**config.mk**
```make
export PLATFORM = ihp-sg13g2
export DESIGN_NAME = pc_sequencer_flat
export DESIGN_NICKNAME = d
export VERILOG_FILES = /design/src/rtl/pc_sequencer_pkg.sv /design/src/rtl/pc_sequencer_if.sv /design/src/rtl/pc_sequencer_depth_counter.sv /design/src/rtl/pc_sequencer.sv /design/src/flat_wrapper.sv
export SDC_FILE = /design/constraint.sdc
export NUM_CORES = 1
export LEC_CHECK = 0
export ABC_AREA = 1
export CAP_MARGIN = 20
export CORE_MARGIN = 20
export CORE_UTILIZATION = 55
export DETAILED_ROUTE_END_ITERATION = 7
export DONT_BUFFER_PORTS = 1
export GPL_TIMING_DRIVEN = 1
export PLACE_DENSITY = 0.79
export SETUP_SLACK_MARGIN = 0.05
export SYNTH_ARGS = -nofsm -noshare
export SYNTH_HDL_FRONTEND = slang
export SYNTH_SLANG_ARGS = --single-unit
```
**constraint.sdc**
```tcl
create_clock -name clock -period 1.5 [get_ports clock]
set_clock_uncertainty 0.2 [all_clocks]
set_input_delay 0 -clock clock [delete_from_list [all_inputs] [get_ports clock]]
set_output_delay 0 -clock clock [all_outputs]
set_load 0.05 [all_outputs]
```
**src/rtl/pc_sequencer_pkg.sv**
```systemverilog
// Shared types and defaults for the program-counter sequencer and its return-stack link.
package pc_sequencer_pkg;

  localparam int PC_WIDTH_DEFAULT    = 8;
  localparam int STACK_DEPTH_DEFAULT = 16;

  typedef enum logic [2:0] {
    OP_NEXT = 3'd0,
    OP_JUMP = 3'd1,
    OP_CALL = 3'd2,
    OP_RET  = 3'd3,
    OP_HALT = 3'd4
  } op_e;

  typedef enum logic [1:0] {
    ST_RUN    = 2'd0,
    ST_HALTED = 2'd1,
    ST_FAULT  = 2'd2
  } state_e;

  typedef enum logic [1:0] {
    FC_NONE      = 2'd0,
    FC_OVERFLOW  = 2'd1,
    FC_UNDERFLOW = 2'd2,
    FC_ILLEGAL   = 2'd3
  } fault_e;

  // Depth must represent 0..STACK_DEPTH inclusive, hence the extra bit.
  function automatic int depth_bits(input int stack_depth);
    return $clog2(stack_depth) + 1;
  endfunction

endpackage

```
**src/rtl/pc_sequencer_if.sv**
```systemverilog
// Instruction, status and return-stack link bundle between a controller and pc_sequencer.
interface pc_sequencer_if
  import pc_sequencer_pkg::*;
#(
  parameter int PC_WIDTH    = PC_WIDTH_DEFAULT,
  parameter int STACK_DEPTH = STACK_DEPTH_DEFAULT
);

  logic                               instr_valid;
  logic [2:0]                         op;
  logic [PC_WIDTH-1:0]                target;
  logic                               stall;
  logic                               clear;
  logic [PC_WIDTH-1:0]                return_to;
  logic [PC_WIDTH-1:0]                pc;
  logic                               call;
  logic                               ret;
  logic                               stk_reset;
  logic [PC_WIDTH-1:0]                called_from;
  logic [depth_bits(STACK_DEPTH)-1:0] depth;
  logic [1:0]                         state;
  logic [1:0]                         fault_code;

  modport master (
    output instr_valid, op, target, stall, clear, return_to,
    input  pc, call, ret, stk_reset, called_from, depth, state, fault_code
  );

  modport slave (
    input  instr_valid, op, target, stall, clear, return_to,
    output pc, call, ret, stk_reset, called_from, depth, state, fault_code
  );

endinterface

```
**src/rtl/pc_sequencer_depth_counter.sv**
```systemverilog
// Saturating up/down counter tracking how many return addresses the external stack holds.
module depth_counter #(
  parameter int MAX = 16,
  parameter int W   = $clog2(MAX) + 1
) (
  input  logic         clock,
  input  logic         reset_n,
  input  logic         clear,
  input  logic         up,
  input  logic         down,
  output logic [W-1:0] count,
  output logic         full,
  output logic         empty
);

  assign full  = (count == W'(MAX));
  assign empty = (count == '0);

  always_ff @(posedge clock or negedge reset_n) begin
    if (!reset_n) begin
      count <= '0;
    end else if (clear) begin
      count <= '0;
    end else if (up && !down && !full) begin
      count <= count + W'(1);
    end else if (down && !up && !empty) begin
      count <= count - W'(1);
    end
  end

endmodule

```
**src/rtl/pc_sequencer.sv**
```systemverilog
// Program-counter sequencer: NEXT/JUMP/CALL/RET/HALT with overflow, underflow and illegal-op faults.
module pc_sequencer
  import pc_sequencer_pkg::*;
#(
  parameter int PC_WIDTH    = PC_WIDTH_DEFAULT,
  parameter int STACK_DEPTH = STACK_DEPTH_DEFAULT
) (
  input  logic           clock,
  input  logic           reset_n,
  pc_sequencer_if.slave  bus
);

  localparam int DW = depth_bits(STACK_DEPTH);

  localparam logic [1:0] RUN    = ST_RUN;
  localparam logic [1:0] HALTED = ST_HALTED;
  localparam logic [1:0] FAULT  = ST_FAULT;

  logic [PC_WIDTH-1:0] pc_q;
  logic [1:0]          state_q;
  logic [1:0]          fault_q;
  logic [DW-1:0]       depth;
  logic                full;
  logic                empty;
  logic                active;
  logic                push;
  logic                pop;

  // An instruction is only acted on in RUN when neither clear nor stall intervenes.
  assign active = (state_q == RUN) && bus.instr_valid && !bus.stall && !bus.clear;
  assign push   = active && (bus.op == OP_CALL) && !full;
  assign pop    = active && (bus.op == OP_RET)  && !empty;

  assign bus.call        = reset_n && push;
  assign bus.ret         = reset_n && pop;
  assign bus.stk_reset   = !reset_n || bus.clear;
  assign bus.pc          = pc_q;
  assign bus.called_from = pc_q;
  assign bus.depth       = depth;
  assign bus.state       = state_q;
  assign bus.fault_code  = fault_q;

  depth_counter #(
    .MAX (STACK_DEPTH),
    .W   (DW)
  ) u_depth (
    .clock   (clock),
    .reset_n (reset_n),
    .clear   (bus.clear),
    .up      (push),
    .down    (pop),
    .count   (depth),
    .full    (full),
    .empty   (empty)
  );

  always_ff @(posedge clock or negedge reset_n) begin
    if (!reset_n) begin
      pc_q    <= '0;
      state_q <= RUN;
      fault_q <= FC_NONE;
    end else if (bus.clear) begin
      pc_q    <= '0;
      state_q <= RUN;
      fault_q <= FC_NONE;
    end else if (active) begin
      case (bus.op)
        OP_NEXT: pc_q <= pc_q + PC_WIDTH'(1);
        OP_JUMP: pc_q <= bus.target;
        OP_CALL: begin
          if (full) begin
            state_q <= FAULT;
            fault_q <= FC_OVERFLOW;
          end else begin
            pc_q <= bus.target;
          end
        end
        OP_RET: begin
          if (empty) begin
            state_q <= FAULT;
            fault_q <= FC_UNDERFLOW;
          end else begin
            pc_q <= bus.return_to;
          end
        end
        OP_HALT: state_q <= HALTED;
        default: begin
          state_q <= FAULT;
          fault_q <= FC_ILLEGAL;
        end
      endcase
    end
  end

endmodule

```
**src/flat_wrapper.sv**
```systemverilog
// flat-port wrapper written by rule: the top's interface ports become plain ports
module pc_sequencer_flat import pc_sequencer_pkg::*;
#(
  parameter int PC_WIDTH    = PC_WIDTH_DEFAULT,
  parameter int STACK_DEPTH = STACK_DEPTH_DEFAULT
)
  (clock, reset_n, bus_instr_valid, bus_op, bus_target, bus_stall, bus_clear, bus_return_to, bus_pc, bus_call, bus_ret, bus_stk_reset, bus_called_from, bus_depth, bus_state, bus_fault_code);
  pc_sequencer_if #(.PC_WIDTH(PC_WIDTH), .STACK_DEPTH(STACK_DEPTH)) bus_i ();
  input  logic clock;
  input  logic reset_n;
  input wire logic [$bits(bus_i.instr_valid)-1:0] bus_instr_valid;
  input wire logic [$bits(bus_i.op)-1:0] bus_op;
  input wire logic [$bits(bus_i.target)-1:0] bus_target;
  input wire logic [$bits(bus_i.stall)-1:0] bus_stall;
  input wire logic [$bits(bus_i.clear)-1:0] bus_clear;
  input wire logic [$bits(bus_i.return_to)-1:0] bus_return_to;
  output wire logic [$bits(bus_i.pc)-1:0] bus_pc;
  output wire logic [$bits(bus_i.call)-1:0] bus_call;
  output wire logic [$bits(bus_i.ret)-1:0] bus_ret;
  output wire logic [$bits(bus_i.stk_reset)-1:0] bus_stk_reset;
  output wire logic [$bits(bus_i.called_from)-1:0] bus_called_from;
  output wire logic [$bits(bus_i.depth)-1:0] bus_depth;
  output wire logic [$bits(bus_i.state)-1:0] bus_state;
  output wire logic [$bits(bus_i.fault_code)-1:0] bus_fault_code;
  assign bus_i.instr_valid = bus_instr_valid;
  assign bus_i.op = bus_op;
  assign bus_i.target = bus_target;
  assign bus_i.stall = bus_stall;
  assign bus_i.clear = bus_clear;
  assign bus_i.return_to = bus_return_to;
  assign bus_pc = bus_i.pc;
  assign bus_call = bus_i.call;
  assign bus_ret = bus_i.ret;
  assign bus_stk_reset = bus_i.stk_reset;
  assign bus_called_from = bus_i.called_from;
  assign bus_depth = bus_i.depth;
  assign bus_state = bus_i.state;
  assign bus_fault_code = bus_i.fault_code;
  pc_sequencer #(.PC_WIDTH(PC_WIDTH), .STACK_DEPTH(STACK_DEPTH)) u_core (.clock(clock), .reset_n(reset_n), .bus(bus_i));
endmodule
```
* Yosys cells after proc, flatten, opt, wreduce, memory -nomap -nowiden *
Index checks and enable logic that the tools add are counted.

cells by class
  $add $sub $neg = 3
  eq/ne operators = 11
  muxes and demuxes = 17
  reductions and logical operators = 32

operators by type and width
  cell                                                  count
  two-way mux 8 bit                                     4
  case mux 8 bit (4 select lines)                       1
  two-way mux 5 bit                                     3
  two-way mux 2 bit                                     7
  logical AND 1 bit                                     13
  AND reduction 4 bit                                   3
  adder 8 x 1 -> 8 bit (second input constant)          1
  case mux 2 bit (4 select lines)                       1
  logical NOT 1 bit                                     7
  equality test 3 x 2 -> 1 bit (second input constant)  2
  != test 3 x 2 -> 1 bit (second input constant)        2
  != test 3 bit (second input constant)                 2
  case mux 2 bit (3 select lines)                       1
  adder 5 x 1 -> 5 bit (second input constant)          1
  equality test 5 bit (second input constant)           1
  logical NOT 5 bit                                     1
  nonzero test 5 bit                                    1
  subtractor 5 x 1 -> 5 bit (second input constant)     1
  != test 2 x 1 -> 1 bit (second input constant)        2
  equality test 3 x 1 -> 1 bit (second input constant)  1
  equality test 3 bit (second input constant)           1
  logical NOT 3 bit                                     1
  nonzero test 3 bit                                    1
  OR reduction 3 bit                                    1
  4 further kinds                                       4

word-level totals
  flip-flop bits (word level) = 17
  output and inout bits = 28
  logic and storage cells = 67

* Depth between registers and ports, before layout *
Gate-level depths: netlist of run 1.

  word-level depth = 12
  mapped depth = 13

* Hierarchy *
Synthesis of run 1 repeated with hierarchy kept, for this count alone.

unflattened totals
  cells, all modules = 189
  area total of the unflattened synthesis = 2309.5 um^2

by module, submodules not included
  module         times used  cells each  area an instance (um^2)
  pc_sequencer   1           132         1589.1
  depth_counter  1           57          720.3

* Least setup slack after synthesis of run 1 *
Ideal clock, no wire load.

  path kind = flip-flop to flip-flop
  from = reg u_core.pc_q[0] (netlist: u_core.bus.called_from[0])
  to = reg u_core.pc_q[7] (netlist: u_core.bus.called_from[7])
  arrival time = 1.196 ns
  setup slack = -0.024 ns
  cell stages (with the launch flop) = 12
  path buffers = 0
  cells stage by stage = dfrbpq_1 inv_1 nor3_1 inv_1 nor2_1 nand2_1 nor2_2 nand2_1 xnor2_1 nand2_1 and2_1 o21ai_1

between the ends
  cells in the longest elaborated chain, start to end = 4

RTL lines
  what                             line                text
  start, declared                  pc_sequencer.sv:19  logic [PC_WIDTH-1:0] pc_q;
  start signal, assigned           pc_sequencer.sv:68  OP_NEXT: pc_q <= pc_q + PC_WIDTH'(1);
  start signal, assigned           pc_sequencer.sv:69  OP_JUMP: pc_q <= bus.target;
  start signal, assigned           pc_sequencer.sv:75  pc_q <= bus.target;
  adder 8 x 1 -> 8 bit             pc_sequencer.sv:68
  case mux 8 bit (4 select lines)  pc_sequencer.sv:67  case (bus.op)
  two-way mux 8 bit                pc_sequencer.sv:66  end else if (active) begin
  two-way mux 8 bit                pc_sequencer.sv:62  end else if (bus.clear) begin

Every way passes these cells. The select of a mux whose other input is x is not followed.
A chain may end at the register's enable or synchronous reset.

* Final worst setup path of run 1 *
  from = reg u_core.u_depth.count[0]
  to = reg u_core.pc_q[1] (netlist: u_core.bus.called_from[1])

between the ends
  cells in the longest elaborated chain, start to end = 3

RTL lines
  what                                                      line                                                                text
  start, declared                                           pc_sequencer_depth_counter.sv:11                                    output logic [W-1:0] count,
  start signal, assigned                                    pc_sequencer_depth_counter.sv:25                                    count <= count + W'(1);
  start signal, assigned                                    pc_sequencer_depth_counter.sv:27                                    count <= count - W'(1);
  equality test 5 bit or logical NOT 5 bit (tied branches)  pc_sequencer_depth_counter.sv:16, pc_sequencer_depth_counter.sv:17
  != test 3 bit (no source line)                            --
  AND reduction 4 bit (no source line) (*)                  --

Every way passes the cells marked *; elsewhere a longest branch is shown, timed or not.

==> flow_metrics.py, run 1 <==
metrics = {
    "outcome": {
        "outcome": "finished with violations",
        "violations": "negative setup slack",
    },
    "drt": {
        "finalWirelength_microns": 6844,
        "wire_per_inst_microns": 28.40,
        "drc": 0,
        "antenna_left": 0,
        "vias_per_cell": 6.411,
        "drt_first_pass_iters": 4,
        "num_vias": 1545,
        "initialDrtViolationCount": 147,
    },
    "worst_setup_path": {
        "critPathCapture": "u_core.bus.called_from[1]$_DFFE_PN0P_",
        "crit_path_start_kind": "flop",
        "cp_max_fo": 7,
        "critPathArrivalTime_ps": 1370,
        "crit_type": "flop to flop",
        "r2r_cells": 10,
        "r2r_start": "u_core.u_depth.count[0]$_DFFE_PN0P_",
        "r2r_end": "u_core.bus.called_from[1]$_DFFE_PN0P_",
        "critPathCaptureType": "flop",
        "rrSetupSlack_ps": -5,
        "crit_start": "u_core.u_depth.count[0]$_DFFE_PN0P_",
        "worstPathRequired_ps": 1360,
    },
    "sta": {
        "worst_pin_slew_ps": 456.2,
        "rsz0062_at_grt": "yes",
        "clock.fmax_mhz": 664.4,
        "setup_viol": 1,
        "max_slew_margin_pct": 81.81,
        "period_share_pct": 100.3,
        "min_period_ps": 1505,
        "hold-worst-slack_ps": 65.71,
        "drv_fanout": 0,
        "fin_ws_ps": -5.192,
        "finalHoldViolCount": 0,
        "finalMaxSlewViolations": 0,
    },
    "logic_synthesis": {
        "syn_area_per_cell_sq_um": 12.25,
        "synth_top_cell_by_area": "dfrbpq_1",
        "yosys_warnings": 1,
        "synth.top_cell.area_share_pct": 37.78,
        "syn_area_sq_mm": 0.002204,
        "syn_nets": 204,
        "synthTopCellsByArea": "dfrbpq_1 38%, nand2_1 9.9%, o21ai_1 7.8%",
        "ys_seq_area_share_pct": 37.78,
        "synth_seq_cells": 17,
        "synth_cells": 180,
        "synthDistinctLibCells": 26,
    },
    "grt": {
        "overflow": 0,
        "grt_pass1_vias": 1364,
        "antenna_found_initial": 0,
        "grt_pass1_wl_microns": 8985,
        "track_usage_pct": 7.832,
        "grt_max_degree": 19,
    },
    "cts": {
        "root_buffer": "buf_2",
        "cts.path.max_buffers": 2,
        "htreeDepth": 2,
        "clock-sinks": 17,
        "cts_tree": "built",
        "clkLatencyLatePin_ps": 210,
        "path_clk_slew_ps": 70,
        "cts-buffers-inserted": 5,
    },
    "floorplan": {
        "placementRows": 16,
        "die_h_microns": 103.3,
        "dieArea_sq_mm": 0.01067,
        "ios": 52,
        "core-area_sq_mm": 0.003803,
        "start_util_pct": 57.97,
        "num_tap_cells": 0,
        "die_x_microns": 103.3,
    },
    "pwr": {
        "swShare_pct": 31.67,
        "clkPwrFrac_pct": 14.9,
        "p_int_mw": 0.8770,
        "ir_drop_uv": 9296,
        "leakagePower_nw": 77.99,
        "comb_power_share_pct": 29.4,
        "seq_power_share_pct": 55.7,
        "p_sw_mw": 0.4065,
        "p_per_area_mw_per_mm2": 430.6,
    },
    "worst_hold_path": {
        "hp-class": "input pin to flop",
    },
    "cells_and_area": {
        "multi_input_area_sq_mm": 0.001159,
        "final_util_pct": 78.39,
        "area_growth_pct": 35.23,
        "final_common_cell": "buf_1",
        "num_antenna_cells": 0,
        "drive_above_1_share_pct": 24.07,
        "fillCellCount": 143,
        "regArea_sq_um": 845.5,
        "layout_common_cells": "32 x buf_1, 25 x nand2_1, 25 x dlygate4sd3_1, 23 x inv_1, 19 x o21ai_1",
        "num-nets-final": 264,
    },
    "placement": {
        "placement.io_buffers": 0,
        "hpwl_microns": 3869,
        "place_congestion": 0.5117,
    },
    "job": {
        "drv_cap": 0,
    },
}
kinds of logic (layout without fill, tap and decap cells):
group	count (synthesis)	after routing	synth area share, %
AND/OR/NAND/NOR	81	81	31.86
buffers and inverters	43	104	11.94
flip-flops	17	17	37.78
XOR/XNOR	3	3	1.976
AO/OA/AOI/OAI	36	36	16.45
stage by stage:
| stage | worst slack, ps | cells | total power [mW] | setup TNS, ps | cell area [sq um] |
|---|---|---|---|---|---|
| finish | -5.192 | 241 | 1.284 | -5.192 | 2981 |
| global placement | 105.9 | 191 | 0.9910 | 0 | 2299 |
| detailed placement | 32.27 | 191 | 1.004 | 0 | 2299 |
| CTS | 63.70 | 224 | 1.231 | 0 | 2781 |
| global route | -50.73 | 241 | 1.335 | -195.8 | 2981 |
| floorplan | 53.98 | 180 | 0.9394 | 0 | 2212 |
power groups by stage:
stage	registers (mW)	clock network [mW]	logic, mW
final	0.715	0.192	0.377
after global routing	0.717	0.211	0.408
after CTS	0.706	0.187	0.338
after detailed placement	0.717	0	0.287
after global placement	0.714	0	0.277
after floorplan	0.788	0	0.151
sequential cells by signal, summed over array words and instances (netlist names):
signal / flops
u_core.bus.fault_code: 2
u_core.bus.state: 2
u_core.bus.called_from: 8
u_core.u_depth.count: 5
how the worst min path moves through the flow:
stage                    from                                    end  slack (ps)  cells after the start
detailed placement    reset_n  u_core.bus.called_from[3]$_DFFE_PN0P_        -100                      0
floorplan             reset_n  u_core.bus.called_from[3]$_DFFE_PN0P_        -100                      0
global placement      reset_n  u_core.bus.called_from[3]$_DFFE_PN0P_        -100                      0
CTS                 bus_op[2]  u_core.bus.called_from[1]$_DFFE_PN0P_         0.8                      6
finish              bus_op[2]  u_core.bus.called_from[0]$_DFFE_PN0P_          70                      6
global route        bus_op[2]  u_core.bus.called_from[0]$_DFFE_PN0P_          70                      6
per-layer routing:
layer,GRT usage (%),vias to the layer above,wire length (microns)
Metal1,-,703,-
Metal2,21.94,715,3432
Metal3,10.08,127,2541
Metal4,1.099,0,871
Metal5,0,-,0
worst max-delay path, stage by stage, from the launching register on:
cell and delay (ps):
dfrbpq_1 220, nor2_2 50, nand3_1 70, buf_1 100
nor2_2 30, nor3_1 160, o21ai_1 150, nor2_2 110
inv_2 90, a21o_1 140, o21ai_1 50
layout make-up:
cell class	count	area share, %
clock buffers	5	1.522
clock inverters	3	0.5478
inverters	35	7.791
multi-input cells	120	38.89
flip-flops and latches	17	28.36
repair buffers	61	22.88
cells in the mapped netlist, drive strengths merged:
master	instances
inv	35
nand2	34
nor2	19
o21ai	19
dfrbpq	17
nand3	11
buf	8
a22oi	7
nor3	7
a21o	5
a21oi	5
nand3b	3
and2	2
nor2b	2
xnor2	2
nand2b	1
nand4	1
or2	1
xor2	1
repair_timing:
item,4_1_cts,5_1_grt
endpoints found under the hold margin,35,1
pin swaps,0,14
setup endpoints to repair,3,15
setup buffers,0,15
hold buffers,25,1
gates resized for setup,4,28
No activity file was read; power rests on OpenSTA's default activity.
==> run 2: changes to the inputs <==
--- a/config.mk
+++ b/config.mk
@@ -5,7 +5,6 @@
 export SDC_FILE = /design/constraint.sdc
 export NUM_CORES = 1
 export LEC_CHECK = 0
-export ABC_AREA = 1
 export CAP_MARGIN = 20
 export CORE_MARGIN = 20
 export CORE_UTILIZATION = 55
==> run 2 against run 1 <==
The run ends with negative hold slack unresolved. Sequential cell count unchanged. Area after synthesis increased by 12%. Clock power decreased by 9%. Count of clock-buffer cells in the layout unchanged. Register-to-register slack improved by 90 ps. Largest power group unchanged. Fmax increased by 6.1%. Sequential power decreased by 11%. Synthesized cell count increased by 5.6%. Critical path depth decreased by 4. Non-clock buffer count decreased by 8. Worst hold slack got worse by 71 ps.
==> flow_metrics.py, run 2 <==
metrics = {
    "sta": {
        "tns_ps": 0,
        "setup_viol": 0,
        "period_share_pct": 94.54,
        "max_slew_margin_pct": 82.36,
        "worst_pin_slew_ps": 442.3,
        "min_period_ps": 1418,
        "clock.fmax_mhz": 705.2,
        "hold-worst-slack_ps": -5.395,
        "finalMaxSlewViolations": 0,
        "fin_ws_ps": 81.96,
        "rsz0062_at_grt": "no",
        "finalHoldViolCount": 1,
        "drv_fanout": 0,
    },
    "cts": {
        "root_buffer": "buf_2",
        "cts-buffers-inserted": 5,
        "htreeDepth": 2,
        "cts.path.max_buffers": 2,
        "clock-sinks": 17,
        "cts_tree": "built",
        "clkLatencyLatePin_ps": 190,
        "path_clk_slew_ps": 50,
    },
    "logic_synthesis": {
        "yosysMostFrequentCell": "a21oi_1",
        "synthDistinctLibCells": 27,
        "synth_seq_cells": 17,
        "synth_cells": 190,
        "synth_ff_type": "dfrbpq_1",
        "syn_nets": 214,
        "synthTopCellsByArea": "dfrbpq_1 34%, a21oi_1 9.5%, o21ai_1 6.2%",
        "yosys_warnings": 1,
        "ys_seq_area_share_pct": 33.65,
        "synth_commonest_cells": "26 x a21oi_1, 17 x dfrbpq_1, 17 x nor2_1, 17 x o21ai_1, 14 x buf_1",
        "syn_area_per_cell_sq_um": 13.03,
        "synth_top_cell_by_area": "dfrbpq_1",
        "synth.top_cell.area_share_pct": 33.65,
        "syn_area_sq_mm": 0.002475,
    },
    "worst_setup_path": {
        "cp_max_fo": 5,
        "path_cells": "nor4_2, nand3_1, nand3_1, buf_1, o21ai_1, a221oi_1",
        "crit_type": "flop to flop",
        "cpMaxStageDelayCell": "nor4_2",
        "critPathMaxStageDelay_ps": 210,
        "crit_path_start_kind": "flop",
        "cp.depth": 6,
        "cpMostUsedCell": "nand3_1",
        "path_buf_inv": 1,
        "r2r_cells": 6,
        "rrSetupSlack_ps": 80,
        "path_delay_family": "simple AND/OR/NAND/NOR gates",
        "critPathArrivalTime_ps": 1270,
        "critPathCaptureType": "flop",
        "worstPathRequired_ps": 1350,
    },
    "drt": {
        "antenna_left": 0,
        "drc": 0,
        "num_vias": 1567,
        "wire_per_inst_microns": 27.39,
        "wl_metal4_microns": 519,
        "finalWirelength_microns": 6326,
        "initialDrtViolationCount": 196,
        "vias_per_cell": 6.784,
        "metal3_wirelength_microns": 2320,
        "wirelength_metal2_microns": 3454,
        "drt_first_pass_iters": 4,
    },
    "cells_and_area": {
        "largest_register_ff_count": 8,
        "num_antenna_cells": 0,
        "final_util_pct": 68.90,
        "fin_area_sq_mm": 0.002954,
        "fillCellCount": 220,
        "drive_above_1_share_pct": 7.359,
        "final_common_cell": "buf_1",
        "num-nets-final": 254,
        "area_growth_pct": 19.35,
        "layout_common_cells": "26 x buf_1, 25 x a21oi_1, 20 x dlygate4sd3_1, 17 x o21ai_1",
    },
    "floorplan": {
        "ios": 52,
        "dieArea_sq_mm": 0.01147,
        "die_x_microns": 107.1,
        "placementRows": 17,
        "start_util_pct": 57.72,
        "core-area_sq_mm": 0.004287,
        "num_tap_cells": 0,
        "die_h_microns": 107.1,
    },
    "job": {
        "drv_cap": 0,
    },
    "grt": {
        "antenna_found_initial": 0,
        "grt_pass1_vias": 1338,
        "track_usage_pct": 7.232,
        "grt_max_degree": 21,
        "overflow": 0,
        "grt_pass1_wl_microns": 8841,
    },
    "pwr": {
        "comb_power_share_pct": 18.2,
        "seq_power_share_pct": 64.1,
        "leakagePower_nw": 100.3,
        "swShare_pct": 21.53,
        "p_per_area_mw_per_mm2": 335.7,
        "total_power_mw": 0.9915,
        "ir_drop_uv": 5638,
        "p_sw_mw": 0.2135,
        "p_int_mw": 0.7779,
        "clkPwrFrac_pct": 17.7,
    },
    "worst_hold_path": {
        "hp-class": "input pin to flop",
        "worst_hold_path.num_cells": 5,
    },
    "outcome": {
        "violations": "negative hold slack",
        "outcome": "finished with violations",
    },
    "placement": {
        "place_area_sq_mm": 0.002435,
        "hpwl_microns": 4099,
        "place_congestion": 0.5354,
        "dpl_worst_slack_ps": 107.3,
        "placement.io_buffers": 0,
    },
}
==> run 2: timing repair <==
item,in CTS,in global routing
endpoints found under the setup margin,0,12
hold buffers,22,0
endpoints found under the hold margin,34,0
setup buffers,0,4
resized for setup,0,10
==> run 2: through the flow <==
step	hold WS, ps	instances
after floorplan	-103.0	190
after global placement	-138.3	190
after detailed placement	-133.2	190
after CTS	0.09079	220
after global routing	10.50	231
final	-5.395	231
==> run 2: final timing paths <==
path / startpoint / to
worst max register to register: u_core.u_depth.count[0]$_DFFE_PN0P_ / u_core.bus.called_from[1]$_DFFE_PN0P_
min in group asynchronous: reset_n / u_core.bus.state[1]$_DFFE_PN0P_
worst max-delay path: u_core.u_depth.count[0]$_DFFE_PN0P_ / u_core.bus.called_from[1]$_DFFE_PN0P_
worst min-delay path: bus_op[0] / u_core.u_depth.count[4]$_DFFE_PN0P_
worst min register to register: u_core.bus.called_from[7]$_DFFE_PN0P_ / u_core.bus.called_from[7]$_DFFE_PN0P_
max in group asynchronous: reset_n / u_core.bus.called_from[5]$_DFFE_PN0P_
==> run 2: worst reg2reg max path, delay by kind of cell, from the launching register on <==
family	cells	stage delay (ps)
buffers and inverters	1	110
and+or+nand+nor	3	550
AOI/OAI and AO/OA	2	220
DFF	1	200
==> run 2: cell type report <==
| cell class | instances | area [sq um] | area share (%) |
|---|---|---|---|
| repair buffers | 53 | 589.7 | 19.96 |
| multi-input cells | 144 | 1417 | 47.97 |
| inverters | 9 | 50.80 | 1.720 |
| clock buffers | 5 | 45.36 | 1.536 |
| flip-flops and latches | 17 | 834.6 | 28.26 |
| clock inverters | 3 | 16.33 | 0.5528 |
==> run 2: layer usage <==
layer	share of wire, %	global-route usage (%)
Metal3	37	9.406
Metal2	55	20.88
Metal4	8.2	0.2188
Metal5	0.49	0
==> run 2: logic make-up (layout without fill, tap and decap cells) <==
family,count (synthesis),count (layout),share of synthesized area (%)
and+or+nand+nor,87,87,31.97
DFF,17,17,33.65
muxes,6,6,4.399
AOI/OAI and AO/OA,49,49,18.77
buffers and inverters,29,70,10.04
xor gates and xnor gates,2,2,1.173
==> run 2: power groups by stage <==
| stage | clock [mW] | sequential (mW) | combinational [mW] |
|---|---|---|---|
| 2_1_floorplan | 0 | 0.660 | 0.0976 |
| 3_3_place_gp | 0 | 0.645 | 0.109 |
| 3_5_place_dp | 0 | 0.645 | 0.112 |
| 4_1_cts | 0.178 | 0.635 | 0.167 |
| 5_1_grt | 0.201 | 0.635 | 0.193 |
| 6_report | 0.175 | 0.636 | 0.181 |
==> run 3: changes to the inputs <==
--- a/config.mk
+++ b/config.mk
@@ -12,7 +12,7 @@
 export DONT_BUFFER_PORTS = 1
 export GPL_TIMING_DRIVEN = 1
 export PLACE_DENSITY = 0.79
-export SETUP_SLACK_MARGIN = 0.05
+export SETUP_SLACK_MARGIN = 0.3
 export SYNTH_ARGS = -nofsm -noshare
 export SYNTH_HDL_FRONTEND = slang
 export SYNTH_SLANG_ARGS = --single-unit
==> run 3 against run 2 <==
Worst hold slack worse by 340 ps. Cell area down 2.1%. The flow still finishes with violations (negative hold slack). Fmax up 4.5%. Cell count down 4.3%. Critical path type unchanged. Wire length up 6.8%. Non-clock buffer count down 10. Die area unchanged. Count of clock-buffer cells in the layout unchanged.
==> flow_metrics.py, run 3 (synthesis results as in run 2) <==
metrics = {
    "floorplan": {
        "die_h_microns": 107.1,
        "ios": 52,
        "start_util_pct": 57.72,
        "num_tap_cells": 0,
        "placementRows": 17,
        "die_x_microns": 107.1,
        "core-area_sq_mm": 0.004287,
        "dieArea_sq_mm": 0.01147,
    },
    "cells_and_area": {
        "final_common_cell": "buf_1",
        "layout_common_cells": "28 x buf_1, 21 x a21oi_1, 17 x o21ai_1, 15 x nor2_1, 11 x inv_1",
        "area_growth_pct": 16.86,
        "final_util_pct": 67.46,
        "drive_above_1_share_pct": 20.81,
        "num_antenna_cells": 0,
        "largest_register_ff_count": 8,
        "num-nets-final": 244,
    },
    "worst_setup_path": {
        "path_delay_family": "simple AND/OR/NAND/NOR gates",
        "r2r_cells": 6,
        "critPathArrivalTime_ps": 1220,
        "crit_path_start_kind": "flop",
        "path_buf_inv": 1,
        "cp.depth": 6,
        "cp_max_fo": 8,
        "crit_type": "flop to flop",
        "worstPathRequired_ps": 1360,
        "path_cells": "nor4_2, nand3_1, buf_2, and3_2, nand2b_1, a221oi_1",
        "critPathMaxStageDelay_ps": 230,
        "cpMaxStageDelayCell": "nor4_2",
        "critPathCaptureType": "flop",
    },
    "sta": {
        "drv_fanout": 0,
        "worst_pin_slew_ps": 456.5,
        "clock.fmax_mhz": 736.7,
        "min_period_ps": 1357,
        "hold-worst-slack_ps": -345.3,
        "finalHoldViolCount": 17,
        "fin_ws_ps": 142.6,
        "tns_ps": 0,
        "setup_viol": 0,
        "rsz0062_at_grt": "yes",
        "period_share_pct": 90.49,
        "max_slew_margin_pct": 81.79,
        "finalMaxSlewViolations": 0,
    },
    "pwr": {
        "p_int_mw": 0.7578,
        "comb_power_share_pct": 15.6,
        "ir_drop_uv": 5896,
        "swShare_pct": 21.74,
        "total_power_mw": 0.9685,
        "p_per_area_mw_per_mm2": 334.9,
        "p_sw_mw": 0.2106,
        "clkPwrFrac_pct": 18.6,
        "seq_power_share_pct": 65.9,
        "leakagePower_nw": 106.2,
    },
    "drt": {
        "antenna_left": 0,
        "wirelength_metal2_microns": 3369,
        "wire_per_inst_microns": 30.58,
        "wl_metal4_microns": 649,
        "drt_first_pass_iters": 4,
        "finalWirelength_microns": 6759,
        "initialDrtViolationCount": 162,
        "drc": 0,
        "num_vias": 1554,
        "vias_per_cell": 7.032,
        "metal3_wirelength_microns": 2741,
    },
    "placement": {
        "place_congestion": 0.5989,
        "dpl_worst_slack_ps": 60.89,
        "hpwl_microns": 4339,
        "placement.io_buffers": 0,
    },
    "outcome": {
        "outcome": "finished with violations",
        "violations": "negative hold slack",
    },
    "grt": {
        "grt_pass1_vias": 1423,
        "antenna_found_initial": 0,
        "overflow": 0,
        "track_usage_pct": 7.692,
        "grt_pass1_wl_microns": 9475,
        "grt_max_degree": 23,
    },
    "cts": {
        "clkLatencyLatePin_ps": 190,
        "clock-sinks": 17,
        "cts-buffers-inserted": 5,
        "root_buffer": "buf_2",
        "cts_tree": "built",
        "cts.path.max_buffers": 2,
        "cts_hold_buf": 2,
        "path_clk_slew_ps": 60,
        "htreeDepth": 2,
    },
    "worst_hold_path": {
        "worst_hold_path.num_cells": 1,
        "hp-class": "input pin to flop",
    },
    "job": {
        "drv_cap": 0,
    },
}
## run 3: cell count changes in the layout (fill, tap and decap cells not counted), sizes merged
cell	change
dlygate4sd3	-18
dlygate4sd2	-2
buf	+10
## run 3: cell type report
cell class	instances	area, sq um
multi-input cells	144	1481
fillers	203	1395
flip-flops and latches	17	847.3
repair buffers	43	451.8
inverters	9	50.80
clock buffers	5	45.36
clock inverters	3	16.33
## run 3: repair_timing
action / CTS / global route
gates resized for setup: 23 / 15
cloned: 0 / 0
hold endpoints to repair: 35 / 17
setup buffers: 12 / 6
setup endpoints to repair: 17 / 18
pin swaps: 12 / 13
## run 3: final timing paths
check	startpoint	end	slack (ps)
hold / removal	bus_clear	u_core.bus.called_from[5]$_DFFE_PN0P_	-350
hold reg to reg	u_core.bus.called_from[0]$_DFFE_PN0P_	u_core.bus.called_from[0]$_DFFE_PN0P_	130
min in group asynchronous	reset_n	u_core.bus.state[1]$_DFFE_PN0P_	260
setup reg to reg	u_core.u_depth.count[0]$_DFFE_PN0P_	u_core.bus.called_from[1]$_DFFE_PN0P_	140
max in group asynchronous	reset_n	u_core.bus.called_from[1]$_DFFE_PN0P_	540
setup / recovery	u_core.u_depth.count[0]$_DFFE_PN0P_	u_core.bus.called_from[1]$_DFFE_PN0P_	140
## run 3: worst register-to-register path: cells and delay by family (launching register included)
kind	cells	stage delay (ps)
buffers and inverters	1	130
AND/OR/NAND/NOR	4	610
flip-flops	1	210
AO/OA/AOI/OAI	1	80
## run 3: per-layer routing
layer   vias to the layer above  GRT usage, %  share of wire (%)
Metal2                      729         20.70                 50
Metal4                        0        0.2188                9.6
Metal1                      718             -                  -
Metal5                        -             0                  0
Metal3                      107         11.14                 41
## run 3: metrics by stage
step | std cells | cell area (sq um)
2_1_floorplan | 190 | 2567
3_3_place_gp | 190 | 2484
3_5_place_dp | 190 | 2484
4_1_cts | 212 | 2747
5_1_grt | 221 | 2892
6_report | 221 | 2892
## run 3: power by group through the flow
stage	clock (mW)	combinational (mW)	sequential (mW)
6_report	0.180	0.151	0.638
5_1_grt	0.207	0.162	0.637
4_1_cts	0.181	0.134	0.637
3_5_place_dp	0	0.115	0.647
3_3_place_gp	0	0.111	0.647
2_1_floorplan	0	0.101	0.662
